===== config.mk =====
export PLATFORM = asap7
export DESIGN_NAME = cn_host_bridge
export DESIGN_NICKNAME = d
export VERILOG_FILES = /design/src/rtl/cn_pkg.sv /design/src/rtl/cn_rsp_fifo.sv /design/src/rtl/cn_host_bridge.sv
export SDC_FILE = /design/constraint.sdc
export NUM_CORES = 1
export LEC_CHECK = 0
export BUFFER_PORTS_ARGS = -buffer_cell BUFx2_ASAP7_75t_R
export CAP_MARGIN = 20
export CORE_ASPECT_RATIO = 1.25
export CORE_MARGIN = 3
export CORE_UTILIZATION = 55
export CORNER = BC
export DETAILED_ROUTE_END_ITERATION = 6
export GPL_TIMING_DRIVEN = 0
export PLACE_DENSITY = 0.8
export SKIP_CTS_REPAIR_TIMING = 1
export SLEW_MARGIN = 5
export SYNTH_ARGS = -nofsm -noshare
export SYNTH_HDL_FRONTEND = slang
export SYNTH_SLANG_ARGS = --single-unit

===== constraint.sdc =====
# times in ps, capacitances in fF
create_clock -name clk -period 240 [get_ports clk]
set_input_delay 24 -clock clk [delete_from_list [all_inputs] [get_ports clk]]
set_output_delay 24 -clock clk [all_outputs]
set_load 2 [all_outputs]

===== src/rtl/cn_pkg.sv =====
// Shared definitions for the cn host bridge: address-space encoding,
// register-port geometry and the common response data width.
package cn_pkg;

    typedef enum logic {
        SPACE_REG = 1'b0,
        SPACE_MEM = 1'b1
    } cn_space_e;

    localparam int REG_ADDR_W = 14;
    localparam int REG_DATA_W = 32;
    localparam int DATA_W     = 128;

    // Widen a 32-bit register read to the response data width.
    function automatic logic [DATA_W-1:0] zext_reg(input logic [REG_DATA_W-1:0] d);
        return {{(DATA_W-REG_DATA_W){1'b0}}, d};
    endfunction

endpackage


===== src/rtl/cn_rsp_fifo.sv =====
// Response FIFO with registered valid/head outputs. The head register is
// refreshed every cycle, so it stays stable while the host stalls.
module cn_rsp_fifo #(
    parameter int DEPTH = 4,
    parameter int WIDTH = 128
) (
    input  logic             clk,
    input  logic             reset_n,
    input  logic             push,
    input  logic [WIDTH-1:0] push_data,
    input  logic             pop,
    output logic             valid,
    output logic [WIDTH-1:0] head
);

    localparam int PW = (DEPTH > 1) ? $clog2(DEPTH) : 1;
    localparam int CW = $clog2(DEPTH + 1);

    logic [WIDTH-1:0] store [DEPTH];
    logic [PW-1:0]    rd_ptr;
    logic [PW-1:0]    wr_ptr;
    logic [PW-1:0]    rd_next;
    logic [PW-1:0]    wr_next;
    logic [CW-1:0]    count;
    logic [CW-1:0]    count_after_pop;
    logic [CW-1:0]    count_next;
    logic             do_pop;

    // Pointer advance with explicit wrap so non-power-of-two depths work.
    function automatic logic [PW-1:0] wrap_inc(input logic [PW-1:0] p);
        if (p == PW'(DEPTH - 1)) begin
            return {PW{1'b0}};
        end else begin
            return p + PW'(1'b1);
        end
    endfunction

    // Next-state pointers and occupancy.
    always_comb begin
        do_pop          = pop && (count != {CW{1'b0}});
        rd_next         = do_pop ? wrap_inc(rd_ptr) : rd_ptr;
        wr_next         = push ? wrap_inc(wr_ptr) : wr_ptr;
        count_after_pop = count - CW'(do_pop);
        count_next      = count_after_pop + CW'(push);
    end

    // Storage array; contents need no reset since valid gates them.
    always_ff @(posedge clk) begin
        if (reset_n && push) begin
            store[wr_ptr] <= push_data;
        end
    end

    // Pointers, occupancy and the registered head/valid outputs.
    always_ff @(posedge clk) begin
        if (!reset_n) begin
            rd_ptr <= {PW{1'b0}};
            wr_ptr <= {PW{1'b0}};
            count  <= {CW{1'b0}};
            valid  <= 1'b0;
            head   <= {WIDTH{1'b0}};
        end else begin
            rd_ptr <= rd_next;
            wr_ptr <= wr_next;
            count  <= count_next;
            valid  <= (count_next != {CW{1'b0}});
            if (count_after_pop == {CW{1'b0}}) begin
                // Only the incoming entry (if any) can become the head.
                if (push) begin
                    head <= push_data;
                end
            end else begin
                head <= store[rd_next];
            end
        end
    end

endmodule


===== src/rtl/cn_host_bridge.sv =====
// Host bridge: forwards host requests to a register port or a memory port,
// times reads by a fixed downstream latency and returns read data in order
// through a response FIFO. Flow control admits a request only while the
// reads already accepted still fit in the FIFO.
module cn_host_bridge
    import cn_pkg::*;
#(
    parameter int ADDR_WIDTH = 19,
    parameter int RD_LATENCY = 3,
    parameter int RSP_DEPTH  = 4
) (
    input  logic                    clk,
    input  logic                    reset_n,
    input  logic                    req_valid,
    output logic                    req_ready,
    input  logic                    req_is_mem,
    input  logic                    req_write,
    input  logic [ADDR_WIDTH+1:0]   req_addr,
    input  logic [DATA_W-1:0]       req_wdata,
    output logic                    rsp_valid,
    input  logic                    rsp_ready,
    output logic [DATA_W-1:0]       rsp_data,
    output logic [REG_ADDR_W-1:0]   reg_address,
    output logic                    reg_write,
    output logic [REG_DATA_W-1:0]   reg_wrdata,
    input  logic [REG_DATA_W-1:0]   reg_rddata,
    output logic [ADDR_WIDTH+1:0]   mem_address,
    output logic                    mem_write,
    output logic [DATA_W-1:0]       mem_wrdata,
    input  logic [DATA_W-1:0]       mem_rddata
);

    localparam int CW = $clog2(RSP_DEPTH + 1);

    logic                  accept;
    logic                  accept_rd;
    logic                  pop;
    logic                  push;
    logic [DATA_W-1:0]     push_data;
    logic                  rd_issue;
    logic                  rd_issue_space;
    logic [RD_LATENCY-1:0] vld_sr;
    logic [RD_LATENCY-1:0] space_sr;
    logic [CW-1:0]         outstanding;
    logic [CW-1:0]         outstanding_next;

    // Handshakes, read-sample selection and outstanding-read bookkeeping.
    always_comb begin
        accept    = req_valid && req_ready;
        accept_rd = accept && !req_write;
        pop       = rsp_valid && rsp_ready;
        push      = vld_sr[RD_LATENCY-1];
        if (space_sr[RD_LATENCY-1] == SPACE_MEM) begin
            push_data = mem_rddata;
        end else begin
            push_data = zext_reg(reg_rddata);
        end
        outstanding_next = outstanding + CW'(accept_rd) - CW'(pop);
    end

    // Downstream strobes and fields; fields hold until their space is used.
    always_ff @(posedge clk) begin
        if (!reset_n) begin
            mem_write   <= 1'b0;
            reg_write   <= 1'b0;
            mem_address <= {(ADDR_WIDTH+2){1'b0}};
            mem_wrdata  <= {DATA_W{1'b0}};
            reg_address <= {REG_ADDR_W{1'b0}};
            reg_wrdata  <= {REG_DATA_W{1'b0}};
        end else begin
            mem_write <= accept && req_write && (req_is_mem == SPACE_MEM);
            reg_write <= accept && req_write && (req_is_mem == SPACE_REG);
            if (accept && (req_is_mem == SPACE_MEM)) begin
                mem_address <= req_addr;
                mem_wrdata  <= req_wdata;
            end
            if (accept && (req_is_mem == SPACE_REG)) begin
                reg_address <= req_addr[REG_ADDR_W-1:0];
                reg_wrdata  <= req_wdata[REG_DATA_W-1:0];
            end
        end
    end

    // In-flight read tracker: issue stage, then one bit per latency cycle,
    // so the last stage lines up with the cycle the read data is valid.
    always_ff @(posedge clk) begin
        if (!reset_n) begin
            rd_issue       <= 1'b0;
            rd_issue_space <= 1'b0;
            vld_sr         <= {RD_LATENCY{1'b0}};
            space_sr       <= {RD_LATENCY{1'b0}};
        end else begin
            rd_issue       <= accept_rd;
            rd_issue_space <= req_is_mem;
            vld_sr[0]      <= rd_issue;
            space_sr[0]    <= rd_issue_space;
            for (int i = 1; i < RD_LATENCY; i++) begin
                vld_sr[i]   <= vld_sr[i-1];
                space_sr[i] <= space_sr[i-1];
            end
        end
    end

    // Outstanding reads (in flight plus queued) and the registered ready.
    always_ff @(posedge clk) begin
        if (!reset_n) begin
            outstanding <= {CW{1'b0}};
            req_ready   <= 1'b0;
        end else begin
            outstanding <= outstanding_next;
            req_ready   <= (outstanding_next < CW'(RSP_DEPTH));
        end
    end

    cn_rsp_fifo #(
        .DEPTH (RSP_DEPTH),
        .WIDTH (DATA_W)
    ) u_rsp_fifo (
        .clk       (clk),
        .reset_n   (reset_n),
        .push      (push),
        .push_data (push_data),
        .pop       (pop),
        .valid     (rsp_valid),
        .head      (rsp_data)
    );

endmodule

===== asap7_excerpts/config.mk =====
# Some lines of asap7/config.mk
# The design's config.mk overrides what is set with ?=.
export DONT_USE_CELLS          = *x1p*_ASAP7* *xp*_ASAP7*
export DONT_USE_CELLS          += SDF* ICG*
export MIN_ROUTING_LAYER       ?= M2
export MIN_CLK_ROUTING_LAYER   ?= M4
export MAX_ROUTING_LAYER       ?= M7

===== asap7_excerpts/tech.lef =====
# Some lines of asap7/lef/asap7_tech_1x_201209.lef
LAYER M2
  TYPE ROUTING ;
  DIRECTION HORIZONTAL ;
  WIDTH 0.018 ;
  PITCH 0.045 0.036 ;
END M2
LAYER M3
  TYPE ROUTING ;
  DIRECTION VERTICAL ;
  PITCH 0.036 ;
  WIDTH 0.018 ;
END M3
LAYER M4
  TYPE ROUTING ;
  DIRECTION HORIZONTAL ;
  PITCH 0.048 ;
  WIDTH 0.024 ;
END M4
LAYER M5
  TYPE ROUTING ;
  DIRECTION VERTICAL ;
  PITCH 0.048 ;
  WIDTH 0.024 ;
END M5
LAYER M6
  TYPE ROUTING ;
  DIRECTION HORIZONTAL ;
  PITCH 0.064 ;
  WIDTH 0.032 ;
END M6
LAYER M7
  TYPE ROUTING ;
  DIRECTION VERTICAL ;
  PITCH 0.064 ;
  WIDTH 0.032 ;
  TYPE ROUTING ;
  DIRECTION VERTICAL ;
END M7
# Some lines of asap7/lef/asap7sc7p5t_28_R_1x_220121a.lef
SITE asap7sc7p5t
  CLASS CORE ;
  SIZE 0.054 BY 0.270 ;
END asap7sc7p5t

===== asap7_excerpts/setRC.tcl =====
# Some lines of asap7/setRC.tcl
# Resistance in kohm and capacitance in fF, per um of wire. Final timing uses extracted values instead.
set_layer_rc -layer M2 -resistance 4.62311E-02 -capacitance 1.84542E-01
set_layer_rc -layer M3 -resistance 3.63251E-02 -capacitance 1.53955E-01
set_layer_rc -layer M4 -resistance 2.03083E-02 -capacitance 1.89434E-01
set_layer_rc -layer M5 -resistance 1.93005E-02 -capacitance 1.71593E-01
set_layer_rc -layer M6 -resistance 1.18619E-02 -capacitance 1.76146E-01
set_layer_rc -layer M7 -resistance 1.25311E-02 -capacitance 1.47030E-01
set_wire_rc -signal -resistance 3.23151E-02 -capacitance 1.73323E-01
set_wire_rc -clock -resistance 5.13971E-02 -capacitance 1.44549E-01

===== asap7_excerpts/cells.lib =====
/* Excerpt of the cell library that the flow read, with its values unchanged. It holds, for a
   selection of cell families, the type with the most total area after synthesis (run 1). It also
   covers part of the worst setup path after synthesis (run 1). Some of that path's arcs have their
   delay table, in full. Of an arc's conditions, only those that set its delay on the path are kept.
   The other tables are samples, cut to their first index points. All files have the units and
   conditions of the first. Everything else is left out. */
/* asap7/lib/NLDM/asap7sc7p5t_AO_RVT_FF_nldm_211120.lib.gz */
library (asap7sc7p5t_AO_RVT_FF_nldm_211120) {
  delay_model : table_lookup;
  capacitive_load_unit (1,ff);
  leakage_power_unit : "1pW";
  time_unit : "1ps";
  voltage_unit : "1V";
  nom_temperature : 0;
  nom_voltage : 0.77;
  operating_conditions (PVT_0P77V_0C) {
    process : 1;
    temperature : 0;
    voltage : 0.77;
  }
  cell (AO21x1_ASAP7_75t_R) {
    area : 0.08748;
    leakage_power () {
      value : 82.0151;
    }
    pin (Y) {
      direction : output;
      function : "(A1 * A2) + (B)";
    }
    pin (A1) {
      direction : input;
      capacitance : 0.620008;
      rise_capacitance : 0.620008;
      fall_capacitance : 0.611597;
    }
    pin (A2) {
      direction : input;
      capacitance : 0.634173;
      rise_capacitance : 0.634173;
      fall_capacitance : 0.634001;
    }
    pin (B) {
      direction : input;
      capacitance : 0.634463;
      rise_capacitance : 0.626818;
      fall_capacitance : 0.634463;
    }
  }
}
/* asap7/lib/NLDM/asap7sc7p5t_SIMPLE_RVT_FF_nldm_211120.lib.gz */
library (asap7sc7p5t_SIMPLE_RVT_FF_nldm_250407) {
  lu_table_template (delay_template_7x7) {
    variable_1 : input_net_transition;
    variable_2 : total_output_net_capacitance;
  }
  cell (AND2x2_ASAP7_75t_R) {
    area : 0.08748;
    pin (Y) {
      direction : output;
      function : "(A * B)";
      timing () {
        related_pin : "A";
        timing_sense : positive_unate;
        timing_type : combinational;
        cell_fall (delay_template_7x7) {
          index_1 ("5, 10, 20, 40, 80, 160, 320");
          index_2 ("1.44, 2.88, 5.76, 11.52, 23.04, 46.08, 92.16");
          values ( \
            "14.7889, 17.0451, 20.8803, 27.86, 41.3652, 68.1907, 121.715", \
            "16.4898, 18.7461, 22.5859, 29.5735, 43.0813, 69.8785, 123.438", \
            "19.8157, 22.0731, 25.917, 32.9184, 46.4411, 73.2667, 126.787", \
            "25.0816, 27.4386, 31.3662, 38.4146, 51.9648, 78.7589, 132.277", \
            "32.54, 35.0937, 39.1746, 46.3279, 59.9448, 86.7175, 140.217", \
            "43.3031, 46.1448, 50.5439, 57.8752, 71.442, 98.2539, 151.8", \
            "59.4116, 62.6412, 67.507, 75.2738, 89.032, 115.719, 169.205" \
          );
        }
      }
    }
    pin (A) {
      direction : input;
      capacitance : 0.565527;
      rise_capacitance : 0.565527;
      fall_capacitance : 0.554236;
    }
    pin (B) {
      direction : input;
      capacitance : 0.577011;
      rise_capacitance : 0.576139;
      fall_capacitance : 0.577011;
    }
  }
  cell (FAx1_ASAP7_75t_R) {
    area : 0.20412;
    pin (CON) {
      direction : output;
      function : "(!A * !B) + (!A * !CI) + (!B * !CI)";
      timing () {
        related_pin : "B";
        timing_sense : negative_unate;
        timing_type : combinational;
        when : "(!A * CI)";
        cell_rise (delay_template_7x7) {
          index_1 ("5, 10, 20, 40, 80, 160, 320");
          index_2 ("0.72, 1.44, 2.88, 5.76, 11.52, 23.04, 46.08");
          values ( \
            "14.9759, 18.8182, 26.2972, 41.0202, 70.279, 128.663, 245.347", \
            "16.3148, 20.2073, 27.7432, 42.5337, 71.8352, 130.242, 246.927", \
            "19.2649, 23.1567, 30.7468, 45.6211, 74.9843, 133.427, 250.156", \
            "24.4961, 29.095, 36.9912, 51.918, 81.3386, 139.82, 256.619", \
            "31.6941, 37.6216, 47.7828, 64.6741, 94.174, 152.795, 269.568", \
            "41.9526, 49.5705, 62.6041, 84.5851, 119.745, 178.89, 295.66", \
            "57.4258, 66.7997, 83.5005, 111.883, 157.553, 229.452, 348.176" \
          );
        }
      }
    }
    pin (SN) {
      direction : output;
      function : "(A * B * !CI) + (A * !B * CI) + (!A * B * CI) + (!A * !B * !CI)";
    }
    pin (A) {
      direction : input;
      capacitance : 2.04328;
      rise_capacitance : 2.04328;
      fall_capacitance : 2.0414;
    }
    pin (B) {
      direction : input;
      capacitance : 2.24198;
      rise_capacitance : 2.23871;
      fall_capacitance : 2.24198;
    }
    pin (CI) {
      direction : input;
      capacitance : 1.65129;
      rise_capacitance : 1.64904;
      fall_capacitance : 1.65129;
    }
  }
  cell (NOR2x1_ASAP7_75t_R) {
    area : 0.08748;
    cell_leakage_power : 45.8729;
    leakage_power () {
      value : 45.8729;
    }
    pin (Y) {
      direction : output;
      function : "(!A * !B)";
    }
    pin (A) {
      direction : input;
      capacitance : 1.08944;
      rise_capacitance : 1.05275;
      fall_capacitance : 1.08944;
    }
    pin (B) {
      direction : input;
      capacitance : 1.10419;
      rise_capacitance : 1.10419;
      fall_capacitance : 1.10223;
    }
  }
  cell (XOR2x2_ASAP7_75t_R) {
    area : 0.16038;
    pin (Y) {
      direction : output;
      function : "(A * !B) + (!A * B)";
      timing () {
        related_pin : "B";
        timing_sense : non_unate;
        timing_type : combinational;
        cell_rise (delay_template_7x7) {
          index_1 ("5, 10, 20, 40, 80, 160, 320");
          index_2 ("1.44, 2.88, 5.76, 11.52, 23.04, 46.08, 92.16");
          values ( \
            "23.7563, 26.3745, 30.8549, 38.8895, 54.2573, 84.6917, 145.422", \
            "25.3921, 28.0178, 32.4869, 40.5247, 55.8974, 86.3347, 147.082", \
            "28.3523, 30.9757, 35.4471, 43.4804, 58.8523, 89.293, 150.045", \
            "32.7811, 35.3928, 39.8584, 47.8967, 63.2699, 93.7107, 154.458", \
            "39.2371, 41.8523, 46.3264, 54.3679, 69.7531, 100.177, 160.907", \
            "48.7828, 51.403, 55.8866, 63.9474, 79.327, 109.777, 170.522", \
            "63.5591, 66.2051, 70.6985, 78.7952, 94.2042, 124.651, 185.44" \
          );
        }
      }
    }
    pin (A) {
      direction : input;
      capacitance : 0.995826;
      rise_capacitance : 0.918719;
      fall_capacitance : 0.995826;
    }
    pin (B) {
      direction : input;
      capacitance : 1.08174;
      rise_capacitance : 1.08174;
      fall_capacitance : 1.0752;
    }
  }
}
/* asap7/lib/NLDM/asap7sc7p5t_SEQ_RVT_FF_nldm_220123.lib */
library (asap7sc7p5t_SEQ_RVT_FF_nldm_220123) {
  power_lut_template (passive_power_template_7x1) {
    variable_1 : input_transition_time;
  }
  cell (DFFHQNx1_ASAP7_75t_R) {
    area : 0.2916;
    leakage_power () {
      value : 150.698;
    }
    pin (QN) {
      direction : output;
      function : "IQN";
    }
    pin (CLK) {
      direction : input;
      capacitance : 0.52201;
      rise_capacitance : 0.517449;
      fall_capacitance : 0.52201;
      internal_power () {
        when : "(!D * !QN)";
        fall_power (passive_power_template_7x1) {
          index_1 ("5, 10");
          values ( \
            "0.729938, 0.724046" \
          );
        }
      }
    }
    pin (D) {
      direction : input;
      capacitance : 0.62135;
      rise_capacitance : 0.62135;
      fall_capacitance : 0.619256;
    }
    ff (IQN,IQNN) {
      clocked_on : "CLK";
      next_state : "!D";
    }
  }
}

The excerpt's cells in the synthesized netlist (run 1)
{"lib_cell": "DFFHQNx1", "count": 857, "total_area_um2": 249.901}
{"lib_cell": "AO21x1", "count": 771, "total_area_um2": 67.447}
{"lib_cell": "NOR2x1", "count": 390, "total_area_um2": 34.117}
{"lib_cell": "AND2x2", "count": 140, "total_area_um2": 12.247}
{"lib_cell": "XOR2x2", "count": 3, "total_area_um2": 0.481}
{"lib_cell": "FAx1", "count": 1, "total_area_um2": 0.204}
{"lib_cell": "other types (29)", "count": 2055, "total_area_um2": 188.592}
{"lib_cell": "all cells", "count": 4217, "total_area_um2": 552.990}

Worst setup path after synthesis (run 1), arc by arc
OpenSTA, ideal clock, no wires.
{"block": "synth_path_start", "path_type": "flip-flop to flip-flop", "launch_clock_arrival_ps": 0.0}
{"lib_cell": "DFFHQNx1", "pins": "CLK->QN", "edge_in_out": "rise->fall", "in_slew_ps": 0.0, "output_load_fF": 3.90, "arc_delay_ps": 43.2, "out_arrival_ps": 43.2}
{"lib_cell": "INVx2", "pins": "A->Y", "edge_in_out": "fall->rise", "in_slew_ps": 29.5, "output_load_fF": 6.25, "arc_delay_ps": 19.1, "out_arrival_ps": 62.3}
{"lib_cell": "AND2x2", "pins": "A->Y", "edge_in_out": "rise->rise", "in_slew_ps": 24.7, "output_load_fF": 2.09, "arc_delay_ps": 19.1, "out_arrival_ps": 81.4}
{"lib_cell": "XNOR2x2", "pins": "B->Y", "edge_in_out": "rise->fall", "in_slew_ps": 10.6, "output_load_fF": 1.55, "arc_delay_ps": 26.1, "out_arrival_ps": 107.5}
{"lib_cell": "AND2x2", "pins": "A->Y", "edge_in_out": "fall->fall", "in_slew_ps": 8.9, "output_load_fF": 2.24, "arc_delay_ps": 17.4, "out_arrival_ps": 124.9}
{"lib_cell": "FAx1", "pins": "B->CON", "edge_in_out": "fall->rise", "in_slew_ps": 9.2, "output_load_fF": 1.08, "arc_delay_ps": 18.0, "out_arrival_ps": 142.9}
{"lib_cell": "XOR2x2", "pins": "B->Y", "edge_in_out": "rise->rise", "in_slew_ps": 30.4, "output_load_fF": 1.01, "arc_delay_ps": 29.9, "out_arrival_ps": 172.8}
{"lib_cell": "XNOR2x2", "pins": "B->Y", "edge_in_out": "rise->rise", "in_slew_ps": 8.1, "output_load_fF": 1.68, "arc_delay_ps": 21.6, "out_arrival_ps": 194.4}
{"lib_cell": "AND2x2", "pins": "B->Y", "edge_in_out": "rise->rise", "in_slew_ps": 9.7, "output_load_fF": 0.62, "arc_delay_ps": 14.5, "out_arrival_ps": 208.9}
{"block": "synth_path_end", "arrival_time_ps": 208.9, "required_time_ps": 225.0, "path_slack_ps": 16.1}

==> results of run 1 <==
-- through the flow --
step | util [%] | hold slack, ps | setup WS, ps | setup TNS, ps | cells
floorplan | - | 26.2 | 16.1 | 0 | 4217
global placement | 61.3 | 33.5 | -15.2 | -3772 | 5183
detailed placement | 61.3 | 33.1 | -14.8 | -3917 | 5183
CTS | 63.2 | -44.9 | -15.0 | -3705 | 5258
global route | 71.0 | 0.256 | -7.00 | -166 | 6299
finish | 71.0 | 4.15 | -2.24 | -12.8 | 6299
-- flip-flops by register name, indices dropped and copies added (netlist names) --
signal / count
u_rsp_fifo.store: 512
mem_wrdata: 128
u_rsp_fifo.head: 128
reg_wrdata: 32
mem_address: 21
reg_address: 14
outstanding: 3
space_sr: 3
u_rsp_fifo.count: 3
vld_sr: 3
u_rsp_fifo.rd_ptr: 2
u_rsp_fifo.wr_ptr: 2
mem_write: 1
rd_issue: 1
rd_issue_space: 1
reg_write: 1
req_ready: 1
u_rsp_fifo.valid: 1
-- cells by family (layout without fill, tap and decap cells) --
family	after synthesis	in the layout	share of synthesized area, %
and+or+nand+nor	1209	1209	19.2
DFF	857	857	45.2
adders and majority gates	1	1	0.0369
xor gates and xnor gates	7	7	0.208
AOI/OAI and AO/OA	1425	1425	27.4
buffers and inverters	718	2474	7.97
-- final cells by class --
type,instances,area (um2)
multi-input combinational,2642,259
clock buffer,70,18.0
sequential,857,250
timing repair buffer,1683,124
fill,4307,288
inverter,345,15.1
buffer,371,29.8
clock inverter,5,0.467
tap,326,9.51
-- report_power, final --
group / switching, uW / total, uW / internal [uW]
Combinational: 702 / 1610 / 904
Sequential: 179 / 5890 / 5710
Clock: 1920 / 4020 / 2100
Total: 2800 / 11500 / 8710
-- layer usage --
layer | up-vias | routed length [um]
M4 | 648 | 3360
M1 | 17654 | -
M5 | 38 | 1010
M2 | 25819 | 5980
M7 | - | 23
M6 | 12 | 14
M3 | 4949 | 9060
-- cells in the final DEF, fill, tap and decap left out, types with 2 or more instances in the layout --
| cell type | n |
|---|---|
| AND2x2 | 140 |
| AND2x4 | 2 |
| AND3x1 | 291 |
| AND4x1 | 7 |
| AND5x1 | 3 |
| AO21x1 | 771 |
| AO221x1 | 32 |
| AOI221x1 | 95 |
| BUFx12 | 8 |
| BUFx12f | 10 |
| BUFx16f | 40 |
| BUFx2 | 1960 |
| BUFx24 | 2 |
| BUFx3 | 75 |
| BUFx4f | 19 |
| BUFx6f | 5 |
| BUFx8 | 5 |
| DFFHQNx1 | 854 |
| DFFHQNx2 | 3 |
| INVx1 | 343 |
| INVx2 | 2 |
| INVx3 | 3 |
| NAND2x1 | 327 |
| NOR2x1 | 390 |
| OA211x2 | 227 |
| OA21x2 | 134 |
| OA221x2 | 2 |
| OAI21x1 | 160 |
| OR2x2 | 33 |
| OR3x1 | 9 |
| OR4x1 | 4 |
| XNOR2x1 | 2 |
| XNOR2x2 | 2 |
| XOR2x2 | 3 |
-- worst min-delay path, cell delays in order --
cell,delay [ps]
BUFx2,12
BUFx2,14
BUFx2,12
AND2x2,16
AO21x1,16
-- worst max path at each step --
stage,startpoint,to,slack [ps],depth (start not counted)
3_3_place_gp,space_sr[2]$_SDFF_PN0_,u_rsp_fifo.store[2][101]$_DFFE_PP_,-15,6
6_report,u_rsp_fifo.count[0]$_SDFF_PN0_,u_rsp_fifo.head[102]$_SDFFE_PN0P_,-2,9
4_1_cts,space_sr[2]$_SDFF_PN0_,u_rsp_fifo.store[2][101]$_DFFE_PP_,-15,6
2_1_floorplan,u_rsp_fifo.valid$_SDFF_PN0_,req_ready$_SDFF_PN0_,16,8
3_5_place_dp,space_sr[2]$_SDFF_PN0_,u_rsp_fifo.store[3][101]$_DFFE_PP_,-15,6
5_1_grt,u_rsp_fifo.count[0]$_SDFF_PN0_,u_rsp_fifo.head[105]$_SDFFE_PN0P_,-7,9
==> summary.md, run 1 <==
| Metric | Value |
|---|---|
| Worst-case clock buffer depth | `3` |
| Initial cell density of the core | `55.7%` |
| Final Critical Period | `242 ps` |
| Max_slew headroom | `77.4%` |
| Via density | `7.80` |
| End of the worst register-to-register path | `u_rsp_fifo.head[102]$_SDFFE_PN0P_` |
| Via count | `around 49000` |
| Final Power | `11500 uW` |
| CP bufs+invs | `4` |
| Clock root buffer | `BUFx8` |
| Final Hold Vio Count | `0` |
| Total wire length | `~20000 um` |
| Worst Hold Class | `input port to flip-flop` |
| Area after DPL | `~610 um2` |
| #FFs+latches synth | `857` |
| Width of the chip | `between 30 and 40 um` |
| Maxcap violations | `0` |
| Most instantiated library cell after synthesis | `DFFHQNx1` |
| Worst setup EP type | `flip-flop` |
| Ports | `between 600 and 700` |
| Layer with the highest usage | `M2` |
| Hold path cells | `5` |
| Largest fanout of any net on the critical path | `10` |
| Max-slew violations | `0` |
| Library cell occupying the most area in the post-synthesis netlist | `DFFHQNx1` |
| Share of post-route cells with drive strength above 1 | `around 45%` |
| Kind of cell adding the most delay to the critical path | `simple AND/OR/NAND/NOR gates` |
| Most used DFF post-synth | `DFFHQNx1` |
| Overall track demand over capacity in global routing | `13.4%` |
| Violated checks | `negative setup slack` |
| Arrival time at the worst endpoint | `just over 300 ps` |
| Cell count after synthesis | `4217` |
| Post-Route Skew | `between 7 and 8 ps` |
| Detail Placement HPWL | `12900 um` |
| Reg2Reg Setup Slack | `-2 ps` |
| Pin count of the biggest net entering global routing | `27` |
| Later-pin clock latency in the skew report | `approximately 80 ps` |
| Global routing M2 resource utilization | `between 20% and 30%` |
| Final Net Count | `around 6300` |
| M3 track demand over resource | `26.4%` |
| Total power density per cell area | `between 15000 and 20000 mW/mm2` |
| Leading post-synthesis cells by cell area | `DFFHQNx1 (45%), AO21x1 (12%), NOR2x1 (6.2%)` |
| Fraction of registers with async set or reset after synthesis | `0%` |
| Vias in the first global route | `36184` |
| Worst Slack Setup Final | `-2.24 ps` |
| Die Span Y | `41.5 um` |
| Top-area cell type share of the netlist area | `between 40% and 50%` |
| Most common library cells after synthesis | `DFFHQNx1 (857), AO21x1 (771), NOR2x1 (390)` |
| Count of distinct cell types in the synthesized netlist | `35` |
| Worst stage delay on the critical path | `51 ps` |
| GR M4 Demand/Resource | `around 7.3%` |
| Net count of the mapped netlist | `4533` |
| CTS tree | `built` |
| Result of the run | `finished with violations` |
| Total die area | `0.00142 mm2` |
| Share of the clock period used by the worst path after layout | `101%` |
| Number of buffer cells added on primary ports | `640` |
| Final cell area excluding filler cells | `706 um2` |
| Slew of the pin with the lowest slew margin | `72.2 ps` |
| Synth-to-layout area growth | `27.6%` |
| Mean routed wirelength per cell | `3.09 um` |
| First-iteration detailed-routing DRC count | `1160` |
| RD Place Congestion | `between 0.6 and 0.7` |
| First-pass iteration count of the detailed router | `4` |
| Leakage power | `about 0.47 uW` |
| Number of warning messages in the yosys log | `1` |
| Congestion Overflow GR | `0` |
| Endpoint, Worst Hold | `u_rsp_fifo.store[3][85]$_DFFE_PP_` |
| Crit Reg-Reg Startpoint | `u_rsp_fifo.count[0]$_SDFF_PN0_` |
| RSZ-0062 raised after global routing | `true` |
| Clk pin slew, worst setup/hold paths | `between 15 and 20 ps` |
| Number of placement rows | `130` |
| Startpoint class of the critical path | `flip-flop` |
| Worst hold path startpoint | `mem_rddata[85]` |
| Setup violation total in the final timing report | `11` |
| Highest-delay cell along the critical path | `DFFHQNx2` |
| First-pass GRT wire length | `23500 um` |
| Sequential fraction of the synthesis area | `a little under half` |
| Num Clock Sinks | `857` |
| Max rail drop VDD | `~8300 uV` |
| DR DRC count | `0` |
| Required time worst endpoint | `301 ps` |
| Max Freq | `4130 MHz` |
| Post-synthesis average cell area | `0.131 um2` |
| Ant diodes | `0` |
| Number of cells traversed by the worst register-to-register path | `9` |
| Worst setup path class | `flip-flop to flip-flop` |
| Floorplan core area | `993 um2` |
| Netlist area before placement | `553 um2` |
| List of cells traversed by the critical path | `AND3x1 -> OR4x1 -> BUFx6f -> XNOR2x1 -> AND2x4 -> BUFx12f -> BUFx6f -> BUFx12f -> AOI221x1` |
| Number of H-tree levels | `2` |
| Number of buffers inserted during clock tree synthesis | `42` |
| Post-DRT Antenna Nets | `0` |
Power figures use the tool's default switching activity.
==> inputs of run 2 (changes only) <==
--- a/config.mk
+++ b/config.mk
@@ -14,6 +14,7 @@
 export DETAILED_ROUTE_END_ITERATION = 6
 export GPL_TIMING_DRIVEN = 0
 export PLACE_DENSITY = 0.8
+export SETUP_SLACK_MARGIN = 15.0
 export SKIP_CTS_REPAIR_TIMING = 1
 export SLEW_MARGIN = 5
 export SYNTH_ARGS = -nofsm -noshare
==> run 2 against run 1 <==
- the run still ends with negative setup slack unresolved
- maximum frequency is 0.61% higher
- sequential cell count stayed put
- setup slack better by 1.5 ps
- clock skew is 0.20 ps higher
- final cell count hardly changed
- wire length is 0.65% higher
- highest routed layer unchanged
==> summary.md, run 2 (synthesis results as in run 1) <==
| Metric | Value |
|---|---|
| Arrival time at the worst endpoint | `301 ps (-2 ps)` |
| Crit Reg-Reg Startpoint | `u_rsp_fifo.count[0]$_SDFF_PN0_` |
| Most frequent cells in the layout | `BUFx2 (1908), DFFHQNx1 (853), AO21x1 (771), NOR2x1 (390), INVx1 (343)` |
| First-iteration detailed-routing DRC count | `1069 (-7.8%)` |
| Number of H-tree levels | `2 (unchanged)` |
| Mean routed wirelength per cell | `3.10 um (+0.58%)` |
| Total wire length | `19600 um (+0.65%)` |
| Largest Register | `u_rsp_fifo.store` |
| Net switching fraction of the power | `24.4% (+0.041 points)` |
| Reg2Reg Setup Slack | `-0.8 ps (about the same)` |
| Ant diodes | `0 (unchanged)` |
| Required time worst endpoint | `301 ps (about the same)` |
| Pin count of the biggest net entering global routing | `27 (unchanged)` |
| Width of the chip | `34.4 um (unchanged)` |
| Highest-delay cell along the critical path | `DFFHQNx2` |
| Post-DRT Antenna Nets | `0 (unchanged)` |
| Number of cells traversed by the worst register-to-register path | `9 (unchanged)` |
| Via count | `49546 (+0.87%)` |
| Clock root buffer | `BUFx8` |
| Number of buffer cells added on primary ports | `640 (unchanged)` |
| Later-pin clock latency in the skew report | `77 ps (about the same)` |
| Final Net Count | `6262 (+0.064%)` |
| Total die area | `0.00142 mm2 (unchanged)` |
| Fraction of power consumed by the clock network | `34.9% (about the same)` |
| Max-slew violations | `0 (unchanged)` |
| Worst setup path class | `flip-flop to flip-flop` |
| Ports | `642 (unchanged)` |
| Number of buffers inserted during clock tree synthesis | `42 (unchanged)` |
| Number of placement rows | `130 (unchanged)` |
| RD Place Congestion | `0.641 (unchanged)` |
| Via density | `7.86 (+0.80%)` |
| Vias in the first global route | `36184 (unchanged)` |
| Final Hold Vio Count | `0 (unchanged)` |
| Hold Worst Slack | `1.61 ps (-2.53 ps)` |
| DR DRC count | `0 (unchanged)` |
| Max_slew headroom | `77.3% (-0.091 points)` |
| Overall track demand over capacity in global routing | `13.4% (unchanged)` |
| Synth-to-layout area growth | `28.0%` |
| Initial cell density of the core | `55.7% (unchanged)` |
| First-pass GRT wire length | `23500 um (unchanged)` |
| CTS tree | `built` |
| Clk pin slew, worst setup/hold paths | `23 ps (+7 ps)` |
| Share of the clock period used by the worst path after layout | `100% (-0.61 points)` |
| Worst stage delay on the critical path | `52 ps (about the same)` |
| Num Clock Sinks | `857 (unchanged)` |
| Setup crit start | `u_rsp_fifo.count[0]$_SDFF_PN0_` |
| Psw | `2810 uW (+0.21%)` |
| RSZ-0062 raised after global routing | `true` |
| Setup violation total in the final timing report | `3 (-8)` |
| Slew of the pin with the lowest slew margin | `72.5 ps (+0.290 ps)` |
| Total power density per cell area | `16300 mW/mm2 (-0.25%)` |
| Violated checks | `negative setup slack` |
| Largest fanout of any net on the critical path | `10 (unchanged)` |
| Maxcap violations | `0 (unchanged)` |
| Leakage power | `0.474 uW (+0.80%)` |
| Die Span Y | `41.5 um (unchanged)` |
| Endpoint of the worst setup timing path | `u_rsp_fifo.head[102]$_SDFFE_PN0P_` |
| Worst Hold Class | `input port to flip-flop` |
| Share of post-route cells with drive strength above 1 | `44.9% (+0.054 points)` |
| Area after DPL | `609 um2 (unchanged)` |
| Post-Route Skew | `8.19 ps (+0.201 ps)` |
| First-pass iteration count of the detailed router | `4 (unchanged)` |
| Max rail drop VDD | `9060 uV (+8.8%)` |
| Detail Placement HPWL | `12900 um (unchanged)` |
| End of the worst register-to-register path | `u_rsp_fifo.head[102]$_SDFFE_PN0P_` |
| Flip-flop count of the largest register after layout | `512 (unchanged)` |
| Sequential Power Share | `51.1% (about the same)` |
| Final cell area excluding filler cells | `708 um2 (+0.30%)` |
| Internal Power | `8710 uW (about the same)` |
| Startpoint class of the critical path | `flip-flop` |
| Worst setup EP type | `flip-flop` |
| Floorplan core area | `993 um2 (unchanged)` |
| Max Freq | `4150 MHz (+0.61%)` |
| Worst-case clock buffer depth | `3 (unchanged)` |
| Final Critical Period | `241 ps (-1.47 ps)` |
| Combinational Power Share | `14.0% (about the same)` |
| Congestion Overflow GR | `0 (unchanged)` |
| Top Registers | `u_rsp_fifo.store: 512 flops, mem_wrdata: 128 flops, u_rsp_fifo.head: 128 flops` |
| Most frequent standard cell in the layout excluding fill and tap cells | `BUFx2` |
| Worst Slack Setup Final | `-0.770 ps (+1.47 ps)` |
| Result of the run | `finished with violations` |
| List of cells traversed by the critical path | `AND3x1 -> OR4x1 -> BUFx6f -> XNOR2x1 -> AND2x4 -> BUFx12f -> BUFx6f -> BUFx12f -> AOI221x1` |
[run 2: cell count changes in the layout (fill, tap and decap cells not counted)]
cell      before   now
AND3x4         0     1
AND3x2         1     0
BUFx6f         5     8
INVx3          3     4
BUFx3         75   105
INVx2          2     1
DFFHQNx1     854   853
DFFHQNx2       3     4
BUFx4f        19    42
BUFx2       1960  1908
[run 2: worst min-delay path by stage]
| stage | from | endpoint | slack [ps] | cells after the start |
|---|---|---|---|---|
| floorplan | req_is_mem | rd_issue_space$_SDFF_PN0_ | 26 | 1 |
| global placement | space_sr[0]$_SDFF_PN0_ | space_sr[1]$_SDFF_PN0_ | 34 | 1 |
| detailed placement | vld_sr[1]$_SDFF_PN0_ | vld_sr[2]$_SDFF_PN0_ | 33 | 1 |
| CTS | req_valid | reg_write$_SDFF_PN0_ | -45 | 2 |
| global route | req_wdata[22] | mem_wrdata[22]$_SDFFE_PN0P_ | -2 | 5 |
| finish | req_wdata[22] | mem_wrdata[22]$_SDFFE_PN0P_ | 2 | 5 |
[run 2: metal layers]
layer  vias up  wire [um]  global-route usage (%)
M7           -         16                       0
M2       26170       6000                    28.7
M1       17663          -                       -
M6          20         21                       0
M4         702       3380                    7.27
M3        4937       9130                    26.4
M5          54       1010                    3.17
[run 2: critical path, delay by kind of cell, from the launching register on]
family	cells	cell delay [ps]
AND/OR/NAND/NOR	3	65
buffers and inverters	4	63
flip-flops	1	52
XOR/XNOR	1	20
AO/OA/AOI/OAI	1	16
[run 2: final cells by class]
cell class	instances	area [um2]
fill	4329	286
multi-input combinational	2642	259
sequential	857	250
timing repair buffer	1687	124
buffer	371	31.3
clock buffer	70	18.0
inverter	345	15.1
tap	326	9.51
clock inverter	5	0.467
[run 2: power groups by stage]
stage	combinational, uW	sequential, uW	clock [uW]
floorplan	816	6050	0
global placement	1150	6070	0
detailed placement	1160	6070	0
CTS	1160	5890	4000
global route	1650	5890	4140
finish	1610	5890	4020
[run 2: through the flow]
| stage | std cells | utilization (%) | worst slack [ps] | TNS, ps | total power (uW) |
|---|---|---|---|---|---|
| 6_report | 6303 | 71.2 | -0.770 | -1.82 | 11500 |
| 3_5_place_dp | 5183 | 61.3 | -14.8 | -3917 | 7230 |
| 3_3_place_gp | 5183 | 61.3 | -15.2 | -3772 | 7220 |
| 4_1_cts | 5258 | 63.2 | -15.0 | -3705 | 11100 |
| 5_1_grt | 6303 | 71.2 | -5.72 | -157 | 11700 |
| 2_1_floorplan | 4217 | - | 16.1 | 0 | 6870 |
